File: src/rtl/cbd_tick_prescaler.sv
// Programmable tick prescaler that drives CAI of a cascaded down-counter chain.
// The tick period is DIV+1 enabled cycles, with run/stop/one-shot control.
module cbd_tick_prescaler #(
  parameter int unsigned WIDTH = 8
) (
  input  logic             CLK,
  input  logic             CDN,
  input  logic             EN,
  input  logic             LD,
  input  logic [WIDTH-1:0] DIV,
  input  logic             START,
  input  logic             STOP,
  input  logic             ONESHOT,
  output logic             TICK,
  output logic             BUSY,
  output logic             DONE,
  output logic [WIDTH-1:0] CNT
);

  typedef enum logic [1:0] {
    ST_IDLE = 2'd0,
    ST_RUN  = 2'd1,
    ST_DONE = 2'd2
  } state_t;

  localparam logic [WIDTH-1:0] ONE = WIDTH'(1);

  state_t           r_state;
  logic [WIDTH-1:0] r_reload;
  logic [WIDTH-1:0] r_cnt;
  logic             r_os;
  logic             r_tick;
  logic [WIDTH-1:0] w_load_val;

  // A load strobe coinciding with a reload point takes effect immediately.
  assign w_load_val = LD ? DIV : r_reload;

  always_ff @(posedge CLK or negedge CDN) begin
    if (!CDN) begin
      r_state  <= ST_IDLE;
      r_reload <= '0;
      r_cnt    <= '0;
      r_os     <= 1'b0;
      r_tick   <= 1'b0;
    end else begin
      r_tick <= 1'b0;
      if (LD) r_reload <= DIV;
      case (r_state)
        ST_RUN: begin
          if (STOP) begin
            r_state <= ST_IDLE;
          end else if (START) begin
            r_cnt <= w_load_val;
            r_os  <= ONESHOT;
          end else if (EN) begin
            if (r_cnt != '0) begin
              r_cnt <= r_cnt - ONE;
            end else begin
              r_tick <= 1'b1;
              r_cnt  <= w_load_val;
              if (r_os) r_state <= ST_DONE;
            end
          end
        end
        default: begin
          if (LD) r_cnt <= DIV;
          if (STOP) begin
            r_state <= ST_IDLE;
          end else if (START) begin
            r_state <= ST_RUN;
            r_cnt   <= w_load_val;
            r_os    <= ONESHOT;
          end
        end
      endcase
    end
  end

  assign TICK = r_tick;
  assign BUSY = (r_state == ST_RUN);
  assign DONE = (r_state == ST_DONE);
  assign CNT  = r_cnt;

endmodule
File: config.mk
export PLATFORM = ihp-sg13g2
export DESIGN_NAME = cbd_tick_prescaler
export DESIGN_NICKNAME = d
export VERILOG_FILES = /design/src/rtl/cbd_tick_prescaler.sv
export SDC_FILE = /design/constraint.sdc
export NUM_CORES = 1
export LEC_CHECK = 0
export BUFFER_PORTS_ARGS = -buffer_cell sg13g2_buf_2
export CAP_MARGIN = 15
export CORE_ASPECT_RATIO = 0.75
export CORE_UTILIZATION = 25
export DETAILED_ROUTE_END_ITERATION = 6
export GPL_TIMING_DRIVEN = 0
export PLACE_DENSITY = 0.48
export RECOVER_POWER = 50
export SYNTH_ARGS = -nofsm -noshare
export SYNTH_HDL_FRONTEND = slang
export SYNTH_SLANG_ARGS = --single-unit
File: constraint.sdc
create_clock -name CLK -period 2.13 [get_ports CLK]
set_input_delay 0.1065 -clock CLK [delete_from_list [all_inputs] [get_ports CLK]]
set_output_delay 0.1065 -clock CLK [all_outputs]
set_load 0.005 [all_outputs]
==> metrics.md, run 1 <==
| Metric | Value |
|---|---|
| DRC Markers | `0` |
| Syn Area/Cell | `around 16 um^2` |
| Clock latency on the worst-skew pair | `roughly 0.19 ns` |
| Top cells by area, synth | `dfrbpq_1 43%, a21oi_1 5.6%, mux2_1 5.6%` |
| Core box area | `approximately 0.0087 mm^2` |
| Max-fanout violation count | `0` |
| Pleak | `0.387 uW` |
| Worst-path cell chain | `buf_2, buf_1, buf_1, buf_2, buf_1, a22oi_1, a221oi_1, mux2_1` |
| Cell family with most CP delay | `buffers and inverters` |
| Power Density | `352 mW/mm^2` |
| Area after DPL | `about 0.0026 mm^2` |
| # hold bufs at CTS | `0` |
| Total CTS buffers | `5` |
| Via count | `roughly 1,200` |
| Wl on Metal2 | `between 2000 and 2500 um` |
| GPL Wtd Cong | `about 0.47` |
| 1st-pass router iterations | `4` |
| Htree depth | `2` |
| Hold depth | `3` |
| 1st-iter DRT viols | `77` |
| IO Port Bufs | `23` |
| Hold WC Path Type | `primary input to flop` |
| Filler cells | `613` |
| Vias in the first global route | `1,270` |
| Clock Path Buffers | `2` |
| Slew Viols, Final | `0` |
| Placed cells | `177` |
| Finished Layout Cells | `182` |
| Simple logic cell fraction of the synthesized area | `about a quarter` |
| Fin. Hold Viols | `0` |
| Routed WL per cell | `~30 um` |
| R2r worst-path depth | `6` |
| CP Class | `primary input to flop` |
| Largest area contributor in the netlist | `dfrbpq_1` |
| Design area | `roughly 0.0026 mm^2` |
| Clk slew on worst S/H paths | `~0.040 ns` |
| Largest net degree at the start of global routing | `9` |
| Ports placed on the boundary | `26` |
| Worst-margin pin slew | `between 0.2 and 0.3 ns` |
| Finish-stage setup viols | `0` |
| Startpoint types | `primary input` |
| WL Metal4 | `~200 um` |
| Critical Path Sink Type | `flop` |
| Final Net Count | `199` |
| Syn-to-layout area delta | `15.0%` |
| CTS tree | `done` |
| VDD IR max | `approximately 0.0021 V` |
| Critical path data arrival time | `1.32 ns` |
| Most frequent cells in the layout | `22 x buf_2, 20 x dfrbpq_1, 14 x buf_1, 14 x a21oi_1` |
| Final WL | `roughly 5500 um` |
| Clock skew | `between 0.003 and 0.004 ns` |
| Die Span X | `between 100 and 150 um` |
| Min Hold Slack | `0.0783 ns` |
| Num rows | `21` |
| Crit Path Max Fanout | `8` |
| Sequential area share after synthesis | `a little over two fifths` |
| N_diodes | `0` |
| Initial antenna violation count | `0` |
| Most Frequent Cell on Critical Path | `buf_1` |
| Resize count post-CTS | `0` |
| CTS Root Cell | `buf_4` |
| Crit path time final | `around 1.2 ns` |
| Grt total ovfl | `0` |
| RSZ-0062 raised after global routing | `no` |
| Syn Inst Count | `145` |
| HPWL Detailed | `roughly 4400 um` |
| Synthesized cell area | `roughly 0.0023 mm^2` |
| Stages on the worst setup path | `8` |
| Die area | `between 0.015 and 0.02 mm^2` |
| Ys Warns | `1` |
| Avg Vias per Cell | `between 6 and 7` |
| First-pass GRT wire length | `8540 um` |
| Crit share post-route | `between 50% and 60%` |
| Metal3 WL | `between 2000 and 3000 um` |
| Starting Density | `a little over a quarter` |
| Antenna-violating nets left | `0` |
| Register bit total from synthesis | `20` |
| Total of max-cap violations | `0` |
| Total track usage | `approximately 4.5%` |
| CP Buf/Inv Count | `5` |
| Relative slew slack | `between 80% and 90%` |
| Tap Cells | `0` |
| Critical Path Max Stage Delay | `0.21 ns` |
| Share of cells above drive strength 1 | `approximately 22%` |
| Leading cell type in the layout, fill and taps excluded | `buf_2` |
| Multiplexer area fraction after synthesis | `5.57%` |
| Setup tns final | `0 ns` |
| Status | `complete, no violations` |
| CTS sink cnt | `20` |
| Syn_nets | `160` |
| Post-synthesis compound-gate area fraction | `19.0%` |
| Setup Fix Bufs, Post-CTS | `0` |
| Synth top area share | `~43%` |
| Largest family of logic cells by synthesized area | `simple AND/OR/NAND/NOR gates` |
| Xor/xnor share of the synthesized area | `0.637%` |
| F_max | `around 800 MHz` |
| Required @ worst endpoint | `2.20 ns` |
| Die Y | `between 100 and 150 um` |
| Cell variety after synth | `31` |
| Slowest cell on crit path | `buf_1` |
-- power breakdown --
group | total, uW | switching (uW) | internal, uW
registers | 587 | 31.5 | 555
clock network | 176 | 89.5 | 86.4
logic | 161 | 85.4 | 75.3
total | 924 | 206 | 717
-- cell type report --
class / instances / area [um^2] / share of cell area, %
Multi-Input combinational cell: 110 / 1150 / 43.9
Sequential cell: 20 / 980 / 37.4
Timing Repair Buffer: 32 / 270 / 10.3
Buffer: 8 / 98.0 / 3.74
Clock buffer: 5 / 72.6 / 2.77
Inverter: 7 / 50.8 / 1.94
-- Yosys cell counts --
cell,number
or4_1,1
nor2_1,12
buf_8,1
nor3_1,3
nand2b_1,6
nand3_1,4
nand2b_2,2
nor4_1,1
or3_1,2
or2_1,3
a221oi_1,3
buf_4,3
o21ai_1,12
nor3_2,2
and2_1,4
inv_1,6
a22oi_1,7
mux2_1,7
nor2_2,1
buf_2,2
inv_8,1
xnor2_1,1
buf_1,2
nand4_1,2
a21o_1,5
nor2b_1,5
dfrbpq_1,20
a21oi_2,1
nor4_2,2
a21oi_1,14
nand2_1,10
-- final timing paths --
check	startpoint	end	slack, ns
setup / recovery	LD	CNT[4]$_DFFE_PN0P_	0.89
hold / removal	ONESHOT	r_os$_DFFE_PN0P_	0.08
setup reg to reg	CNT[0]$_DFFE_PN0P_	CNT[4]$_DFFE_PN0P_	0.91
hold reg to reg	r_reload[5]$_DFF_PN0_	r_reload[5]$_DFF_PN0_	0.30
max in group asynchronous	CDN	r_state[0]$_DFFE_PN0P_	1.54
min in group asynchronous	CDN	r_reload[3]$_DFF_PN0_	0.28
-- through the flow --
| step | worst slack (ns) | total power (uW) | util (%) |
|---|---|---|---|
| after CTS | 0.903 | 928 | 30.1 |
| after floorplan | 1.12 | 681 | - |
| final | 0.886 | 924 | 30.0 |
| after global routing | 0.770 | 960 | 30.0 |
| after detailed placement | 0.704 | 756 | 29.3 |
| after global placement | 0.988 | 745 | 28.5 |
-- sequential cells by signal (all words and copies together) (netlist names) --
signal,count
CNT,8
r_os,1
r_state,2
TICK,1
r_reload,8
-- kinds of logic after synthesis --
logic type / after synthesis
AO/OA/AOI/OAI: 42
XOR/XNOR: 1
buffers and inverters: 15
flip-flops: 20
multiplexers: 7
AND/OR/NAND/NOR: 60
-- worst min-delay path, delay by kind of cell --
family          cells  cell delay [ns]
compound gates      1             0.04
buf+inv             1             0.06
simple gates        1             0.03
-- routing by layer --
layer | global-route usage (%) | share of wire (%) | vias to the layer above
Metal2 | 9.71 | 45 | 569
Metal5 | 0 | 0 | -
Metal3 | 8.38 | 52 | 43
Metal1 | - | - | 604
Metal4 | 0.247 | 3.5 | 0
(Power assumes the default switching activity.)
==> run 2: changes to the inputs <==
- PLACE_DENSITY: 0.48 -> 0.49
- clock period: 2.13 -> 1.1 ns (I/O delays scaled with it)
==> run 2 against run 1 <==
  * Wire length is 1.8% lower
  * Worst setup slack worse by 0.86 ns
  * Sequential cell count stayed put
  * Die area stayed put
  * Count of clock-buffer cells in the layout stayed put
  * Via count hardly changed
  * Sequential share of layout area is 1.5 points lower
  * Largest power group unchanged
  * Largest cell class unchanged
  * Core utilization is 1.6 points higher
  * Hold slack worse by 0.042 ns
  * Clock power is 91% higher
  * Non-clock buffer count is 13 higher
  * Total power is 99% higher
==> metrics.md, run 2 (synthesized netlist as in run 1, its figures left out) <==
| Metric | Value |
|---|---|
| Via count | `1,215` |
| Avg Vias per Cell | `between 6 and 7` |
| Tap Cells | `0` |
| VDD IR max | `a little over 0.006 V` |
| Final WL | `around 5400 um` |
| Clk slew on worst S/H paths | `~0.04 ns` |
| RSZ-0062 raised after global routing | `yes` |
| Post-route setup slack | `around 0.029 ns` |
| Total of max-cap violations | `0` |
| Grt total ovfl | `0` |
| HPWL Detailed | `4200 um` |
| Core box area | `approximately 0.0087 mm^2` |
| Total track usage | `4.40%` |
| Num rows | `21` |
| First-pass GRT wire length | `slightly above 8000 um` |
| Largest net degree at the start of global routing | `9` |
| Syn-to-layout area delta | `21.2%` |
| Share of cells above drive strength 1 | `slightly below 30%` |
| Crit path time final | `about 1.1 ns` |
| Pre-CTS setup slack | `-0.268 ns` |
| Ports placed on the boundary | `26` |
| Leading cell type in the layout, fill and taps excluded | `buf_2` |
| Flop-to-flop setup slack | `between 0.02 and 0.03 ns` |
| CTS sink cnt | `20` |
| Critical path data arrival time | `1.14 ns` |
| Relative slew slack | `between 80% and 90%` |
| Clock latency on the worst-skew pair | `around 0.19 ns` |
| 1st-iter DRT viols | `between 50 and 60` |
| Crit Path Max Fanout | `5` |
| # hold bufs at CTS | `0` |
| Htree depth | `2` |
| CTS tree | `done` |
| Status | `complete, no violations` |
| Max-fanout violation count | `0` |
| Fin. Hold Viols | `0` |
| N_diodes | `0` |
| Vias in the first global route | `~1,200` |
| CTS Root Cell | `buf_4` |
| CP Class | `flop to flop` |
| Routed WL per cell | `between 20 and 30 um` |
| Filler cells | `606` |
| 1st-pass router iterations | `4` |
| Finish-stage setup viols | `0` |
| Antenna-violating nets left | `0` |
| Total CTS buffers | `5` |
| F_max | `approximately 930 MHz` |
| Die Y | `roughly 120 um` |
| Slew Viols, Final | `0` |
| Power Density | `around 660 mW/mm^2` |
| Worst-margin pin slew | `roughly 0.27 ns` |
| Crit share post-route | `a little over nine tenths` |
| Die area | `0.0171 mm^2` |
| Starting Density | `between 20% and 30%` |
| Clock skew | `about 0.0018 ns` |
| Initial antenna violation count | `0` |
| DRC Markers | `0` |
| Required @ worst endpoint | `1.16 ns` |
| Hold WC Path Type | `primary input to flop` |
| Pleak | `between 0.3 and 0.4 uW` |
| Clock Path Buffers | `2` |
| IO Port Bufs | `23` |
| Most frequent cells in the layout | `30 x buf_2, 18 x buf_1, 14 x a21oi_1` |
| Final Net Count | `212` |
| Die Span X | `roughly 150 um` |
| Critical Path Sink Type | `flop` |
| Startpoint types | `flop` |
| Total power | `about 1800 uW` |
| GPL Wtd Cong | `just under 0.5` |
-- run 2: cell count changes in the layout (fill, tap and decap cells not counted), moves of 4 or more --
cell and change:
dfrbpq_2 +7, buf_1 +4, buf_2 +8, dfrbpq_1 -7
-- run 2: worst paths after layout --
kind | from | to | cells past startpoint
worst max-delay path | CNT[7]$_DFFE_PN0P_ | r_state[1]$_DFFE_PN0P_ | 6
worst min-delay path | ONESHOT | r_os$_DFFE_PN0P_ | 3
worst max register to register | CNT[7]$_DFFE_PN0P_ | r_state[1]$_DFFE_PN0P_ | 6
worst min register to register | r_reload[5]$_DFF_PN0_ | r_reload[5]$_DFF_PN0_ | 2
max in group asynchronous | CDN | r_reload[2]$_DFF_PN0_ | 3
min in group asynchronous | CDN | r_reload[3]$_DFF_PN0_ | 2
-- run 2: repair_timing --
item | 4_1_cts | 5_1_grt
setup buffers | 4 | 9
pin swaps | 4 | 6
endpoints found under the setup margin | 9 | 8
cloned | 0 | 0
gates resized for setup | 6 | 8
-- run 2: report_power, final --
part	total [uW]	switching, uW	internal, uW
Combinational	353	175	178
Sequential	1150	60.9	1090
Clock	337	169	167
Total	1840	405	1430
-- run 2: layout make-up --
cell class | count | area (um^2) | share of cell area, %
buffer | 8 | 99.8 | 3.61
clock buffer | 5 | 72.6 | 2.63
inverter | 7 | 50.8 | 1.84
multi-input combinational | 110 | 1150 | 41.8
sequential | 20 | 992 | 35.9
timing repair buffer | 45 | 394 | 14.2
-- run 2: layer usage --
metal / track usage (%) / routed length, um / vias to the layer above
Metal1: - / - / 631
Metal2: 9.02 / 2340 / 559
Metal3: 8.56 / 2990 / 25
Metal4: 0 / 115 / 0
Metal5: 0 / 0 / -
-- run 2: through the flow --
stage	area (um^2)	setup TNS (ns)	hold slack, ns	util [%]	std cells
finish	2760	0	0.0364	31.7	195
global route	2760	-0.159	0.0383	31.7	195
CTS	2680	0	0.0267	30.7	186
detailed placement	2550	-0.907	0.228	29.3	177
global placement	2490	-0.101	0.220	28.5	168
floorplan	2280	0	0.151	-	145
-- run 2: critical path, cell delays in order, from the launching register on --
cell and delay (ns):
dfrbpq_2 0.21, nor4_2 0.18, buf_2 0.13, nand3_1 0.11, or3_1 0.18, nor2b_1 0.08, nor3_2 0.05
